$ cat src/rtl/mem_unloader.sv
// rtl/mem_unloader.sv - reads req_count words x req_len elements from memory and streams them out
//
// Purpose:
//   Accepts one readback request, then for every element issues a single
//   read (ISSUE), captures the one-cycle-latency read data (CAPTURE) and
//   presents it on the output stream until accepted (SEND). After the final
//   element a one-cycle done pulse is produced (DONE) before returning to IDLE.
//
// Ports:
//   clk, rst                     clock, asynchronous active-low reset
//   req_valid/req_ready          request handshake
//   req_sel/req_addr/req_count/req_len  select, base word, word count, elements per word
//   mem_en/mem_wr/mem_sel/mem_addr/wrd_addr  memory read port (mem_wr tied low)
//   mem_rdata                    read data, valid one cycle after mem_en
//   out_valid/out_ready/out_data/out_last   element stream
//   busy, done                   status
//   abort, aborted               only with MEM_UNLOADER_ABORT_EN defined
//
// Configuration:
//   MEM_UNLOADER_ABORT_EN        adds abort input and aborted output

module mem_unloader #(
    parameter int DATA_WIDTH  = 4,
    parameter int MAX_ADDR_W  = 16,
    parameter int WORD_ADDR_W = 10
) (
    input  logic                   clk,
    input  logic                   rst,
    input  logic                   req_valid,
    output logic                   req_ready,
    input  logic [2:0]             req_sel,
    input  logic [MAX_ADDR_W-1:0]  req_addr,
    input  logic [MAX_ADDR_W-1:0]  req_count,
    input  logic [WORD_ADDR_W-1:0] req_len,
    output logic                   mem_en,
    output logic                   mem_wr,
    output logic [2:0]             mem_sel,
    output logic [MAX_ADDR_W-1:0]  mem_addr,
    output logic [WORD_ADDR_W-1:0] wrd_addr,
    input  logic [DATA_WIDTH-1:0]  mem_rdata,
    output logic                   out_valid,
    output logic [DATA_WIDTH-1:0]  out_data,
    output logic                   out_last,
    input  logic                   out_ready,
`ifdef MEM_UNLOADER_ABORT_EN
    input  logic                   abort,
    output logic                   aborted,
`endif
    output logic                   busy,
    output logic                   done
);

    typedef enum logic [2:0] {
        IDLE    = 3'd0,
        ISSUE   = 3'd1,
        CAPTURE = 3'd2,
        SEND    = 3'd3,
        DONE    = 3'd4
    } state_t;

    localparam logic [MAX_ADDR_W-1:0]  WORD_ONE = 1;
    localparam logic [WORD_ADDR_W-1:0] ELEM_ONE = 1;

    state_t                   state, state_nxt;
    logic [2:0]               lat_sel;
    logic [MAX_ADDR_W-1:0]    lat_addr;
    logic [MAX_ADDR_W-1:0]    lat_count;
    logic [WORD_ADDR_W-1:0]   lat_len;
    logic [MAX_ADDR_W-1:0]    word_cnt;
    logic [WORD_ADDR_W-1:0]   elem_cnt;
    logic                     elem_wrap;
    logic                     is_last;
    logic                     accept;
    logic                     abort_hit;
    logic                     out_valid_r;
    logic [DATA_WIDTH-1:0]    out_data_r;

    assign accept    = (state == IDLE) && req_valid;
    assign elem_wrap = (elem_cnt == lat_len - ELEM_ONE);
    assign is_last   = elem_wrap && (word_cnt == lat_count - WORD_ONE);

`ifdef MEM_UNLOADER_ABORT_EN
    logic aborted_r;
    assign abort_hit = abort && ((state == ISSUE) || (state == CAPTURE) || (state == SEND));
    assign aborted   = (state == DONE) && aborted_r;
`else
    assign abort_hit = 1'b0;
`endif

    assign mem_wr    = 1'b0;
    assign out_valid = out_valid_r;
    assign out_data  = out_data_r;

    always_ff @(posedge clk or negedge rst) begin
        if (!rst) begin
            state <= IDLE;
        end else begin
            state <= state_nxt;
        end
    end

    always_comb begin
        state_nxt = state;
        req_ready = 1'b0;
        busy      = 1'b1;
        done      = 1'b0;
        mem_en    = 1'b0;
        mem_sel   = 3'd0;
        mem_addr  = '0;
        wrd_addr  = '0;
        out_last  = 1'b0;
        case (state)
            IDLE: begin
                req_ready = 1'b1;
                busy      = 1'b0;
                if (req_valid) begin
                    // Empty transfers skip straight to the completion pulse.
                    if (req_count == '0 || req_len == '0) begin
                        state_nxt = DONE;
                    end else begin
                        state_nxt = ISSUE;
                    end
                end
            end
            ISSUE: begin
                mem_en    = 1'b1;
                mem_sel   = lat_sel;
                mem_addr  = lat_addr + word_cnt;
                wrd_addr  = elem_cnt;
                state_nxt = CAPTURE;
            end
            CAPTURE: begin
                state_nxt = SEND;
            end
            SEND: begin
                out_last = is_last;
                if (out_ready) begin
                    state_nxt = is_last ? DONE : ISSUE;
                end
            end
            DONE: begin
                done      = 1'b1;
                state_nxt = IDLE;
            end
            default: begin
                state_nxt = IDLE;
            end
        endcase
        if (abort_hit) begin
            state_nxt = DONE;
        end
    end

    always_ff @(posedge clk or negedge rst) begin
        if (!rst) begin
            lat_sel     <= 3'd0;
            lat_addr    <= '0;
            lat_count   <= '0;
            lat_len     <= '0;
            word_cnt    <= '0;
            elem_cnt    <= '0;
            out_valid_r <= 1'b0;
            out_data_r  <= '0;
`ifdef MEM_UNLOADER_ABORT_EN
            aborted_r   <= 1'b0;
`endif
        end else begin
            if (accept) begin
                lat_sel   <= req_sel;
                lat_addr  <= req_addr;
                lat_count <= req_count;
                lat_len   <= req_len;
                word_cnt  <= '0;
                elem_cnt  <= '0;
`ifdef MEM_UNLOADER_ABORT_EN
                aborted_r <= 1'b0;
`endif
            end
            if (state == CAPTURE) begin
                out_data_r  <= mem_rdata;
                out_valid_r <= 1'b1;
            end
            if (state == SEND && out_ready) begin
                out_valid_r <= 1'b0;
                if (elem_wrap) begin
                    elem_cnt <= '0;
                    word_cnt <= word_cnt + WORD_ONE;
                end else begin
                    elem_cnt <= elem_cnt + ELEM_ONE;
                end
            end
            // Abort overrides the capture so no stale element is left presented.
            if (abort_hit) begin
                out_valid_r <= 1'b0;
`ifdef MEM_UNLOADER_ABORT_EN
                aborted_r   <= 1'b1;
`endif
            end
        end
    end

endmodule

$ cat config.mk
export PLATFORM = ihp-sg13g2
export DESIGN_NAME = mem_unloader
export DESIGN_NICKNAME = d
export VERILOG_FILES = /design/src/rtl/mem_unloader.sv
export SDC_FILE = /design/constraint.sdc
export NUM_CORES = 1
export LEC_CHECK = 0
export BUFFER_PORTS_ARGS = -buffer_cell sg13g2_buf_4
export CAP_MARGIN = 20
export CELL_PAD_IN_SITES_DETAIL_PLACEMENT = 0
export CELL_PAD_IN_SITES_GLOBAL_PLACEMENT = 1
export CORE_ASPECT_RATIO = 0.9
export CORE_MARGIN = 25
export CORE_UTILIZATION = 49
export DETAILED_ROUTE_END_ITERATION = 16
export GPL_TIMING_DRIVEN = 0
export PLACE_DENSITY_LB_ADDON = 0.1
export SLEW_MARGIN = 25
export SYNTH_ARGS = -nofsm -noshare
export SYNTH_HDL_FRONTEND = slang
export SYNTH_SLANG_ARGS = --single-unit
$ cat constraint.sdc
create_clock -name clk -period 3.8 [get_ports clk]
set_clock_uncertainty 0.1 [all_clocks]
set_input_delay 0.19 -clock clk [delete_from_list [all_inputs] [get_ports clk]]
set_output_delay 0.19 -clock clk [all_outputs]
set_load 0.02 [all_outputs]
Yosys cells after proc, flatten, opt, wreduce, memory -nomap -nowiden --
Index checks and enable logic that the tools add are counted.
Operators by class: add/subtract/negate cells 5, $mul 0, div/mod/pow operators 0, order comparisons 0, eq/ne operators 8, shifts and indexed selects 0, mux-type cells 21, bitwise logic cells 0, reduce and logical (&&, ||, !) cells 10
Operator list (number):
- two-way mux 16 bit | 4
- two-way mux 10 bit | 4
- adder 16 x 1 -> 16 bit (second input constant) | 1
- adder 16 bit | 1
- == test 16 bit | 1
- logical NOT 16 bit | 1
- subtractor 16 x 1 -> 16 bit (second input constant) | 1
- two-way mux 3 bit | 5
- one-hot mux 3 bit (4 select lines) | 1
- adder 10 x 1 -> 10 bit (second input constant) | 1
- == test 10 bit | 1
- logical NOT 10 bit | 1
- subtractor 10 x 1 -> 10 bit (second input constant) | 1
- two-way mux 1 bit | 7
- == test 3 x 2 -> 1 bit (second input constant) | 2
- inequality test 2 bit (second input constant) | 2
- nonzero test 2 bit | 2
- == test 3 x 1 -> 1 bit (second input constant) | 1
- == test 3 bit (second input constant) | 1
- logical AND 1 bit | 3
- logical NOT 3 bit | 1
- AND reduction 2 bit | 1
- logical OR 1 bit | 1
Storage, ports and cells: register bits after elaboration 79, bits in latches 0, memory bits (writable) 0, memory bits (read-only) 0, input port bits 53, output and inout bits 40, logic and storage cells 53, memories 0

Longest topological paths before layout --
Gate-level depths: netlist of run 1.
depth after elaboration 6, mapped depth 12, depth with buffers taken out 10

Worst setup path after synthesis of run 1 --
Ideal clock, no wire load.
kind flip-flop to output port, start register word_cnt[1], end output port mem_addr[14], arrival time 1.673 ns, required time 3.510 ns, path slack 1.837 ns, cell stages (with the launch flop) 13, path buffers 2, cell sequence dfrbpq_1 -> buf_4 -> a22oi_1 -> or4_1 -> nand4_1 -> a21o_1 -> a221oi_1 -> buf_2 -> nor3_1 -> or4_1 -> o21ai_1 -> nand3_1 -> a21oi_1
On the way: word-level cells in the longest chain between the ends 2
Ends and longest elaborated chain:
- from (decl) | RTL line 69 | logic [MAX_ADDR_W-1:0] word_cnt;
- from (signal assigned) | RTL line 187 | word_cnt <= word_cnt + WORD_ONE;
- adder 16 bit | RTL line 128 | mem_addr = lat_addr + word_cnt;
- two-way mux 16 bit | RTL line 112 | case (state)
- to (decl) | RTL line 38 | output logic [MAX_ADDR_W-1:0] mem_addr,
No other way between the ends.

Worst setup path in the final report of run 1 --
start register word_cnt[1], end output port mem_addr[15]
The elaborated chain is that of the path after synthesis.

==> Flow_metrics.wiki, run 1 <==
{| class="wikitable"
! Metric !! Value
|-
| Net count after synthesis || ~650
|-
| Share of the yosys chip area belonging to registers || 0.414
|-
| Well-tap cell count || 0
|-
| Total via count after detailed routing || 4,610
|-
| WL final || between 20 and 25 mm
|-
| Max-slew violation total from the final report || 0
|-
| Antenna viol nets, final || 0
|-
| Remaining Overflow, GRT || 0
|-
| Overall Global Routing Usage || 0.0800
|-
| Worst VDD drop || approximately 4700 uV
|-
| TritonCTS clock tree || done
|-
| Largest net degree at the start of global routing || 17
|-
| Post-DP HPWL || approximately 16 mm
|-
| Total CTS buffers || 17
|-
| Worst path arrival time || 2.51 ns
|-
| Global placer's final weighted congestion || slightly above 0.5
|-
| Number of filler instances in the final layout || ~880
|-
| Run status || finished with violations
|-
| Pins over their fanout limit || 1
|-
| Share of the synthesized area in the top cell type || 0.414
|-
| Data required, critical path || ~3.5 ns
|-
| Fraction of final layout cells with drive strength greater than 1 || 0.168
|-
| Initial core utilization || 0.501
|-
| Kind of end point of the critical path || primary output
|-
| Via count of the first global-routing pass || 4,790
|-
| Resize count post-CTS || 0
|-
| Die footprint || between 30,000 and 40,000 um^2
|-
| Chip Width || between 150 and 200 um
|-
| Iteration-0 DRC Markers || about 290
|-
| Violated checks || fanout limit
|-
| Max Cap Viol || 0
|-
| Power per cell area || roughly 300 nW/um^2
|-
| Average size of a mapped cell || 15.8 um^2
|-
| IO buf count || between 90 and 100
|-
| Initial DRT Pass Iterations || 5
|-
| Area of the mapped netlist || a little over 9000 um^2
|-
| Area inside the core boundary || 18,600 um^2
|-
| Final-report hold violation count || 0
|-
| Row cnt || 34
|-
| Layout overhead on the synthesized area || 33.9%
|-
| CTS root buf || sg13g2_buf_8
|-
| Clock edge transition at the registers on the reported setup and hold paths || around 0.03 ns
|-
| Layout Nets || about 840
|-
| Final cycle utilization of the critical path || 0.736
|-
| Biggest area consumer among synthesized cells || sg13g2_dfrbpq_1
|-
| Number of remaining DRC errors || 0
|-
| Wire length of the first global-routing pass || approximately 33 mm
|-
| Clock latency reported for the late side of the worst-skew pair || 0.29 ns
|-
| Setup repair after global routing missed its margin || false
|-
| Slew of the pin with the lowest slew margin || between 0.4 and 0.5 ns
|-
| Vertical extent of the die || 181 um
|-
| Type of the worst min-delay path || primary input to register
|-
| Post-synth cell types || 36
|-
| Time the final worst path needs with I/O delays and setup || 2.80 ns
|-
| Highest Clock Rate || roughly 0.36 GHz
|-
| Total number of H-tree levels || 4
|-
| Launching element type of the critical path || register
|-
| Setup violation total in the final timing report || 0
|-
| Maximum net fanout on the critical path || 8
|-
| Top-level port count || just over 90
|-
| Yosys synthesis warning count || 1
|-
| TritonCTS Sinks || 79
|-
| Cell count after synthesis || roughly 590
|-
| Main area contributors after synthesis || sg13g2_dfrbpq_1 (41%), sg13g2_mux2_1 (11%), sg13g2_o21ai_1 (4.8%)
|-
| Kind of critical path || register to primary output
|-
| Max-slew headroom || 0.820
|-
| Leakage power total || a little under 0.5 uW
|-
| Total inserted antenna cells || 0
|-
| Post-synthesis sequential element count || 79
|-
| Via-per-instance ratio || 5.86
|-
| Final core occ || 0.671
|-
| Average wire per cell in the routed design || roughly 27 um
|-
| Initial antenna violation count || 0
|-
| Maximum root-to-sink buffer count || 2
|-
| Total Neg Setup Slack || 0 ns
|}
## cell usage after synthesis
cell type and count:
sg13g2_or4_1 5, sg13g2_o21ai_1 49, sg13g2_xnor2_1 29, sg13g2_buf_2 6, sg13g2_nor3_2 4, sg13g2_and3_1 8, sg13g2_buf_1 39, sg13g2_buf_4 2
sg13g2_nand2_1 36, sg13g2_inv_1 24, sg13g2_nand3b_1 4, sg13g2_nand3_1 22, sg13g2_or4_2 1, sg13g2_nand2b_1 7, sg13g2_mux2_2 1, sg13g2_dfrbpq_1 79
sg13g2_a221oi_1 2, sg13g2_nor3_1 16, sg13g2_nor4_2 1, sg13g2_a21oi_1 35, sg13g2_nor4_1 12, sg13g2_nor2_2 4, sg13g2_mux2_1 58, sg13g2_tielo 1
sg13g2_buf_16 1, sg13g2_nor2b_1 9, sg13g2_a21o_1 11, sg13g2_or2_1 9, sg13g2_a22oi_1 7, sg13g2_nand4_1 11, sg13g2_xor2_1 17, sg13g2_or3_1 3
sg13g2_nand2_2 1, sg13g2_and2_1 29, sg13g2_nor2_1 46, sg13g2_buf_8 3
## registers in the layout, summed over array words and instances (netlist names), 3 cells and up
name       flops
word_cnt      16
lat_len       10
lat_count     16
out_data       4
state          3
elem_cnt      10
lat_addr      16
lat_sel        3
## routing by layer
layer / routed length [um] / vias up / GRT usage
Metal5: 2 / - / 0
Metal4: 418 / 2 / 0.00148
Metal3: 8860 / 71 / 0.122
Metal2: 11800 / 2054 / 0.205
Metal1: - / 2483 / -
## final cells by class
type                            count  area (um^2)  area share
Timing Repair Buffer              177         2410       0.193
Tie cell                            1         7.26    0.000581
Clock inverter                      1         5.44    0.000435
Clock buffer                       17          749      0.0599
Inverter                           24          131      0.0104
Sequential cell                    79         3870       0.310
Buffer                             51          483      0.0386
Multi-Input combinational cell    437         4850       0.388
## placed cells by master, fill, tap and decap left out, types with 6 or more instances in the layout
cell type,Yosys,layout
sg13g2_a21o_1,11,11
sg13g2_buf_2,6,6
sg13g2_xor2_1,17,17
sg13g2_a22oi_1,7,7
sg13g2_or2_1,9,9
sg13g2_nand2_1,36,36
sg13g2_and2_1,29,29
sg13g2_nand3_1,22,22
sg13g2_buf_4,2,93
sg13g2_nor2_1,46,46
sg13g2_buf_1,39,74
sg13g2_mux2_1,58,58
sg13g2_and3_1,8,8
sg13g2_dfrbpq_1,79,79
sg13g2_inv_1,24,25
sg13g2_o21ai_1,49,49
sg13g2_nor4_1,12,12
sg13g2_nand2b_1,7,7
sg13g2_nand4_1,11,11
sg13g2_nor3_1,16,16
sg13g2_nor2b_1,9,9
sg13g2_xnor2_1,29,29
sg13g2_a21oi_1,35,35
sg13g2_dlygate4sd3_1,0,51
sg13g2_buf_16,1,17
## through the flow
step	area, um^2	power, uW	cells	setup slack, ns	hold slack, ns
6_report	12500	3850	787	1.00	0.0618
5_1_grt	12500	4040	787	0.750	0.0500
4_1_cts	12500	3870	787	0.983	0.0434
3_5_place_dp	10900	2910	718	1.35	0.206
3_3_place_gp	10700	2840	683	1.52	0.203
2_1_floorplan	9340	2500	592	1.84	0.187
## path summary, 6_finish.rpt
check                                             from                       end  slack (ns)  cells after the start
worst max register to register  lat_len[1]$_DFFE_PN0P_      state[2]$_DFFE_PN0P_        1.21                     13
min in group asynchronous                          rst    lat_sel[1]$_DFFE_PN0P_        0.14                      2
worst min-delay path                         out_ready      state[1]$_DFFE_PN0P_        0.06                      3
worst max-delay path             word_cnt[1]$_DFF_PN0_              mem_addr[15]        1.00                     14
worst min register to register   out_valid$_DFFE_PN0P_     out_valid$_DFFE_PN0P_        0.21                      1
max in group asynchronous                          rst  lat_count[1]$_DFFE_PN0P_        2.88                      4
## worst max-delay path: stages, from the launching register on
cell and delay (ns):
sg13g2_dfrbpq_1 0.17, sg13g2_buf_4 0.07, sg13g2_buf_1 0.15, sg13g2_a22oi_1 0.14
sg13g2_or4_1 0.14, sg13g2_nand4_1 0.22, sg13g2_a21o_1 0.23, sg13g2_a221oi_1 0.20
sg13g2_buf_2 0.15, sg13g2_nor3_1 0.06, sg13g2_nor4_1 0.16, sg13g2_a22oi_1 0.13
sg13g2_or4_1 0.22, sg13g2_o21ai_1 0.05, sg13g2_buf_4 0.13
## what timing repair did
item / in CTS / in global routing
endpoints found under the hold margin: 50 / 0
hold buffers: 51 / 0
setup buffers: 0 / 0
setup endpoints to repair: 0 / 0
## power by group
| part | internal (uW) | switching (uW) |
|---|---|---|
| logic | 644 | 606 |
| clock network | 630 | 279 |
| registers | 1530 | 160 |
| total | 2800 | 1040 |
## logic make-up after synthesis
| logic type | share of synthesized area |
|---|---|
| xor+xnor | 0.0715 |
| simple gates | 0.225 |
| other cells | 0.000777 |
| mux | 0.115 |
| compound gates | 0.108 |
| flops | 0.414 |
| buf+inv | 0.0657 |
No activity file was read; power rests on OpenSTA's default activity.
==> inputs of run 2 (changes only) <==
Settings changed: CORE_UTILIZATION 49 to 46.
Clock period 3.8 ns to 2.7 ns, I/O delays scaled along.
==> Flow_metrics.wiki, run 2 (synthesis results as in run 1) <==
{| class="wikitable"
! Metric !! Value
|-
| Run status || finished with violations (unchanged)
|-
| Violated checks || fanout limit (unchanged)
|-
| Critical path buffers and inverters || 4 (unchanged)
|-
| Total CTS buffers || 17 (unchanged)
|-
| TritonCTS clock tree || done (unchanged)
|-
| Max-slew headroom || 0.827 (was 0.820)
|-
| Via-per-instance ratio || 5.91 (was 5.86)
|-
| Leakage power total || 0.553 uW (was 0.494 uW)
|-
| R2r startpoint || lat_len[1]$_DFFE_PN0P_ (unchanged)
|-
| Setup repair after global routing missed its margin || true (was false)
|-
| Kind of critical path || register to primary output (unchanged)
|-
| Iteration-0 DRC Markers || 181 (was 288)
|-
| Cell Area, Placed || 10,900 um^2 (about the same)
|-
| Clock edge transition at the registers on the reported setup and hold paths || 0.03 ns (about the same)
|-
| Worst path arrival time || 2.29 ns (was 2.51 ns)
|-
| Data required, critical path || 2.47 ns (was 3.51 ns)
|-
| Slew of the pin with the lowest slew margin || 0.434 ns (was 0.451 ns)
|-
| Top-level port count || 93 (unchanged)
|-
| Antenna viol nets, final || 0 (unchanged)
|-
| CTS root buf || sg13g2_buf_8 (unchanged)
|-
| Critical path startpoint || word_cnt[1]$_DFF_PN0_ (unchanged)
|-
| TritonCTS Sinks || 79 (unchanged)
|-
| Setup violation total in the final timing report || 0 (unchanged)
|-
| Total number of H-tree levels || 4 (unchanged)
|-
| Highest-count cells in the layout ignoring fill and taps || sg13g2_buf_4 (94), sg13g2_buf_1 (79), sg13g2_dfrbpq_1 (79), sg13g2_mux2_1 (58), sg13g2_dlygate4sd3_1 (52) (was sg13g2_buf_4 (93), sg13g2_dfrbpq_1 (79), sg13g2_buf_1 (74), sg13g2_mux2_1 (58), sg13g2_dlygate4sd3_1 (51))
|-
| Largest stage delay on the critical path || 0.22 ns (was 0.23 ns)
|-
| Time the final worst path needs with I/O delays and setup || between 2 and 3 ns
|-
| Highest Clock Rate || approximately 0.40 GHz
|-
| Post-DP HPWL || 16.3 mm (was 16.2 mm)
|-
| Maximum root-to-sink buffer count || 2 (unchanged)
|-
| Layout overhead on the synthesized area || 34.8% (was 33.9%)
|-
| Clock latency reported for the late side of the worst-skew pair || 0.29 ns (about the same)
|-
| Row cnt || 35 (was 34)
|-
| Via count of the first global-routing pass || 4,787 (was 4,790)
|-
| Fraction of final layout cells with drive strength greater than 1 || 0.171 (was 0.168)
|-
| List of cells traversed by the critical path || buf_4, buf_2, a22oi_1, or4_1, nand4_1, a21o_2, a221oi_1, buf_2, nor3_1, nor4_2, a22oi_1, or4_1, o21ai_1, buf_4 (was buf_4, buf_1, a22oi_1, or4_1, nand4_1, a21o_1, a221oi_1, buf_2, nor3_1, nor4_1, a22oi_1, or4_1, o21ai_1, buf_4)
|-
| WL final || 21.0 mm (about the same)
|-
| IO buf count || 91 (unchanged)
|-
| Max-slew violation total from the final report || 0 (unchanged)
|-
| Average wire per cell in the routed design || 26.4 um (was 26.7 um)
|-
| Chip Width || 200 um (was 196 um)
|-
| Total inserted antenna cells || 0 (unchanged)
|-
| Top Registers || lat_addr (16), lat_count (16), word_cnt (16) (unchanged)
|-
| Largest net degree at the start of global routing || 17 (unchanged)
|-
| Total Neg Setup Slack || 0 ns (unchanged)
|-
| Kind of end point of the critical path || primary output (unchanged)
|-
| Wire length of the first global-routing pass || 32.6 mm (was 32.8 mm)
|-
| Worst VDD drop || 4600 uV (was 4660 uV)
|-
| Overall Global Routing Usage || 0.0779 (was 0.0800)
|-
| Final cycle utilization of the critical path || 0.934
|-
| Initial antenna violation count || 0 (unchanged)
|-
| Hold_sp || out_valid$_DFFE_PN0P_ (was out_ready)
|-
| Initial core utilization || 0.473 (was 0.501)
|-
| Initial DRT Pass Iterations || 4 (was 5)
|-
| Number of remaining DRC errors || 0 (unchanged)
|-
| Max Cap Viol || 0 (unchanged)
|-
| Total via count after detailed routing || 4,698 (was 4,610)
|-
| Remaining Overflow, GRT || 0 (unchanged)
|-
| Maximum net fanout on the critical path || 8 (unchanged)
|-
| Well-tap cell count || 0 (unchanged)
|-
| Most common cell after layout, fill and taps aside || sg13g2_buf_4 (unchanged)
|-
| Global placer's final weighted congestion || 0.527 (was 0.516)
|-
| Pins over their fanout limit || 1 (unchanged)
|-
| Power per cell area || 428 nW/um^2 (was 308 nW/um^2)
|-
| CP max-delay cell || sg13g2_or4_1 (was sg13g2_a21o_1)
|-
| Type of the worst min-delay path || register to register (was primary input to register)
|-
| Final-report hold violation count || 0 (unchanged)
|-
| Final standard cell area without fillers || 12,600 um^2 (was 12,500 um^2)
|-
| Kind of cell adding the most delay to the critical path || simple AND/OR/NAND/NOR gates (unchanged)
|-
| Tot Pwr || 5380 uW (was 3850 uW)
|-
| Post-route worst hold slack || 0.215 ns (was 0.0618 ns)
|-
| Vertical extent of the die || 185 um (was 181 um)
|-
| Area inside the core boundary || 19,700 um^2 (was 18,600 um^2)
|-
| Die footprint || 37,100 um^2 (was 35,400 um^2)
|-
| Launching element type of the critical path || register (unchanged)
|-
| Layout Nets || 849 (was 841)
|}
## run 2: cell types whose count changed in the layout (fill, tap and decap cells not counted), sizes merged
cell         delta
buf             +7
dlygate4sd3     +1
## run 2: report_power, final
group	switching (uW)	internal, uW
Combinational	835	909
Sequential	215	2150
Clock	388	886
Total	1440	3950
## run 2: per-stage QoR
stage                     setup slack (ns)   util  cells
after floorplan                      0.792      -    592
after detailed placement             0.303  0.553    719
final                                0.179  0.637    795
after global routing               -0.0257  0.637    795
after CTS                           0.0629  0.635    790
after global placement               0.453  0.540    683
## run 2: path summary, 6_finish.rpt
kind,to,slack [ns],cells after the start
setup / recovery,mem_addr[15],0.18,14
hold / removal,out_valid$_DFFE_PN0P_,0.22,1
setup reg to reg,state[2]$_DFFE_PN0P_,0.22,13
hold reg to reg,out_valid$_DFFE_PN0P_,0.22,1
max in group asynchronous,elem_cnt[6]$_DFFE_PN0P_,1.88,4
min in group asynchronous,word_cnt[7]$_DFF_PN0_,0.26,3
## run 2: routing by layer
| metal | global-route usage | vias to the layer above | wire, um |
|---|---|---|---|
| Metal1 | - | 2497 | - |
| Metal2 | 0.198 | 2108 | 11700 |
| Metal4 | 0.000968 | 2 | 341 |
| Metal3 | 0.121 | 91 | 8920 |
| Metal5 | 0 | - | 1 |
## run 2: worst reg2reg max path, stage delays in order (launching register included)
cell	delay, ns
sg13g2_dfrbpq_1	0.20
sg13g2_buf_16	0.09
sg13g2_or4_2	0.28
sg13g2_or4_1	0.25
sg13g2_nor3_2	0.10
sg13g2_or2_1	0.09
sg13g2_a22oi_1	0.09
sg13g2_nor2_2	0.11
sg13g2_buf_4	0.14
sg13g2_nand4_1	0.14
sg13g2_nor3_2	0.16
sg13g2_nand4_1	0.13
sg13g2_a21oi_1	0.10
sg13g2_dlygate4sd3_1	0.38
## run 2: timing repair
| action | CTS | global route |
|---|---|---|
| pin swaps | 0 | 8 |
| endpoints found under the hold margin | 52 | 0 |
| endpoints found under the setup margin | 1 | 4 |
| hold buffers | 52 | 0 |
| gates resized for setup | 0 | 5 |
| setup buffers | 1 | 5 |
## run 2: final cells by class
cell class                 instances  area [um^2]
sequential                        79         3870
clock inverter                     1         5.44
fill                             991         7160
clock buffer                      17          749
buffer                            51          483
inverter                          24          131
timing repair buffer             185         2480
multi-input combinational        437         4860
tie                                1         7.26
==> inputs of run 3 (changes only) <==
--- a/config.mk
+++ b/config.mk
@@ -13,3 +13,3 @@
 export CORE_MARGIN = 25
-export CORE_UTILIZATION = 46
+export CORE_UTILIZATION = 49
 export DETAILED_ROUTE_END_ITERATION = 16
==> constraint.sdc (replaced) <==
create_clock -name clk -period 3.2 [get_ports clk]
set_clock_uncertainty 0.1 [all_clocks]
set_input_delay 0.48 -clock clk [delete_from_list [all_inputs] [get_ports clk]]
set_output_delay 0.48 -clock clk [all_outputs]
set_load 0.02 [all_outputs]
==> Flow_metrics.wiki, run 3 (synthesis results as in run 1) <==
{| class="wikitable"
! Metric !! Value
|-
| Average wire per cell in the routed design || 27.5 um (was 26.4 um)
|-
| Number of filler instances in the final layout || 949 (was 991)
|-
| Initial antenna violation count || 0 (unchanged)
|-
| Run status || finished with violations (unchanged)
|-
| Max-slew violation total from the final report || 0 (unchanged)
|-
| Hold Buf Count CTS || 0 (was 52)
|-
| Initial core utilization || 0.501 (was 0.473)
|-
| Highest Clock Rate || ~0.34 GHz
|-
| Slew of the pin with the lowest slew margin || 0.451 ns (was 0.434 ns)
|-
| Post-DP HPWL || 16.2 mm (was 16.3 mm)
|-
| Via-per-instance ratio || 6.00 (was 5.91)
|-
| Remaining Overflow, GRT || 0 (unchanged)
|-
| Final-report hold violation count || 0 (unchanged)
|-
| Layout Nets || 792 (was 849)
|-
| Pins over their fanout limit || 1 (unchanged)
|-
| WL final || 20.3 mm (was 21.0 mm)
|-
| Iteration-0 DRC Markers || 308 (was 181)
|-
| Largest net degree at the start of global routing || 17 (unchanged)
|-
| Final cycle utilization of the critical path || 0.926
|-
| Total CTS buffers || 17 (unchanged)
|-
| Routed wl Metal3 || 8.79 mm (was 8.92 mm)
|-
| Leakage power total || 0.524 uW (was 0.553 uW)
|-
| Type of the worst min-delay path || register to register (unchanged)
|-
| Max-slew headroom || 0.820 (was 0.827)
|-
| Most common cell after layout, fill and taps aside || sg13g2_buf_4 (unchanged)
|-
| Fraction of final layout cells with drive strength greater than 1 || 0.182 (was 0.171)
|-
| Highest metal layer used by the detailed router || Metal4 (was Metal5)
|-
| Kind of end point of the critical path || primary output (unchanged)
|-
| Initial DRT Pass Iterations || 5 (was 4)
|-
| Number of remaining DRC errors || 0 (unchanged)
|-
| Power per cell area || 387 nW/um^2 (was 428 nW/um^2)
|-
| TritonCTS Sinks || 79 (unchanged)
|-
| Setup repair after global routing missed its margin || false (was true)
|-
| Total inserted antenna cells || 0 (unchanged)
|-
| Violated checks || fanout limit (unchanged)
|-
| Antenna viol nets, final || 0 (unchanged)
|-
| Setup violation total in the final timing report || 0 (unchanged)
|-
| Metal2 Routed Length || 10.9 mm (was 11.7 mm)
|-
| Kind of critical path || register to primary output (unchanged)
|-
| Final core occ || 0.627 (was 0.637)
|-
| Maximum net fanout on the critical path || 8 (unchanged)
|-
| Clock edge transition at the registers on the reported setup and hold paths || 0.03 ns (about the same)
|-
| Worst path arrival time || 2.38 ns (was 2.29 ns)
|-
| Time the final worst path needs with I/O delays and setup || 2.96 ns
|-
| Clock latency reported for the late side of the worst-skew pair || 0.29 ns (about the same)
|-
| Routed length on Metal4 || 585 um (was 341 um)
|-
| Total via count after detailed routing || 4,428 (was 4,698)
|-
| Total number of H-tree levels || 4 (unchanged)
|-
| Layout overhead on the synthesized area || 25.1% (was 34.8%)
|-
| Top-level port count || 93 (unchanged)
|-
| Maximum root-to-sink buffer count || 2 (unchanged)
|-
| Data required, critical path || 2.62 ns (was 2.47 ns)
|-
| Worst VDD drop || 5470 uV (was 4600 uV)
|-
| Highest-count cells in the layout ignoring fill and taps || sg13g2_buf_4 (93), sg13g2_dfrbpq_1 (79), sg13g2_buf_1 (75), sg13g2_mux2_1 (58), sg13g2_o21ai_1 (49) (was sg13g2_buf_4 (94), sg13g2_buf_1 (79), sg13g2_dfrbpq_1 (79), sg13g2_mux2_1 (58), sg13g2_dlygate4sd3_1 (52))
|-
| Area inside the core boundary || 18,600 um^2 (was 19,700 um^2)
|-
| TritonCTS clock tree || done (unchanged)
|-
| Max Cap Viol || 0 (unchanged)
|-
| Launching element type of the critical path || register (unchanged)
|-
| Wire length of the first global-routing pass || 31.6 mm (was 32.6 mm)
|-
| Global placer's final weighted congestion || 0.516 (was 0.527)
|-
| Via count of the first global-routing pass || 4,592 (was 4,787)
|-
| Overall Global Routing Usage || 0.0773 (was 0.0779)
|-
| Vertical extent of the die || 181 um (was 185 um)
|-
| Total Neg Setup Slack || 0 ns (unchanged)
|-
| Die footprint || 35,400 um^2 (was 37,100 um^2)
|-
| IO buf count || 91 (unchanged)
|-
| CTS root buf || sg13g2_buf_8 (unchanged)
|-
| Chip Width || 196 um (was 200 um)
|-
| Row cnt || 34 (was 35)
|-
| Top Registers || lat_addr (16), lat_count (16), word_cnt (16) (unchanged)
|-
| Well-tap cell count || 0 (unchanged)
|}
==> run 3: changes by cell type in the layout (fill, tap and decap cells not counted), sizes merged <==
cell         delta
buf             -5
dlygate4sd3    -52
==> run 3: critical path, stage by stage (launching register included) <==
cell and delay (ns):
sg13g2_dfrbpq_1 0.17, sg13g2_buf_4 0.07, sg13g2_buf_2 0.12, sg13g2_a22oi_1 0.12
sg13g2_or4_1 0.14, sg13g2_nand4_1 0.17, sg13g2_a21o_2 0.22, sg13g2_a221oi_1 0.18
sg13g2_buf_2 0.15, sg13g2_nor3_1 0.06, sg13g2_nor4_1 0.16, sg13g2_a22oi_1 0.13
sg13g2_or4_1 0.22, sg13g2_o21ai_1 0.05, sg13g2_buf_4 0.13
==> run 3: per-layer routing <==
| metal | global-route usage | vias to the layer above |
|---|---|---|
| Metal5 | 0 | - |
| Metal4 | 0.000246 | 0 |
| Metal3 | 0.122 | 83 |
| Metal2 | 0.195 | 1960 |
| Metal1 | - | 2385 |
==> run 3: worst paths after layout <==
check / depth (start not counted) / slack, ns / from / end
worst max-delay path: 14 / 0.24 / word_cnt[1]$_DFF_PN0_ / mem_addr[15]
worst min-delay path: 1 / 0.21 / out_valid$_DFFE_PN0P_ / out_valid$_DFFE_PN0P_
worst max register to register: 14 / 0.94 / lat_len[1]$_DFFE_PN0P_ / word_cnt[2]$_DFF_PN0_
worst min register to register: 1 / 0.21 / out_valid$_DFFE_PN0P_ / out_valid$_DFFE_PN0P_
max in group asynchronous: 4 / 1.99 / rst / lat_count[1]$_DFFE_PN0P_
min in group asynchronous: 2 / 0.41 / rst / lat_sel[1]$_DFFE_PN0P_
==> run 3: where the power goes <==
group / switching, uW / internal [uW]
registers: 187 / 1810
logic: 710 / 732
clock network: 330 / 748
==> run 3: per-stage QoR <==
stage	hold slack (ns)	setup slack (ns)	instance area (um^2)	power, uW	cells
2_1_floorplan	0.196	0.947	9340	2960	592
3_3_place_gp	0.203	0.633	10700	3370	683
3_5_place_dp	0.206	0.459	10900	3450	718
4_1_cts	0.215	0.0932	11700	4550	736
5_1_grt	0.220	0.0236	11700	4750	738
6_report	0.213	0.237	11700	4520	738
==> run 3: final cells by class <==
cell class                      count  area [um^2]  area share
Buffer                             51          483      0.0413
Timing Repair Buffer              128         1590       0.136
Multi-Input combinational cell    437         4850       0.415
Tie cell                            1         7.26    0.000621
Clock buffer                       17          749      0.0641
Clock inverter                      1         5.44    0.000466
Sequential cell                    79         3870       0.331
Inverter                           24          131      0.0112
==> run 3: what timing repair did <==
action / in CTS / in global routing
endpoints found under the setup margin: 0 / 3
setup buffers: 0 / 2
gates resized for setup: 0 / 2
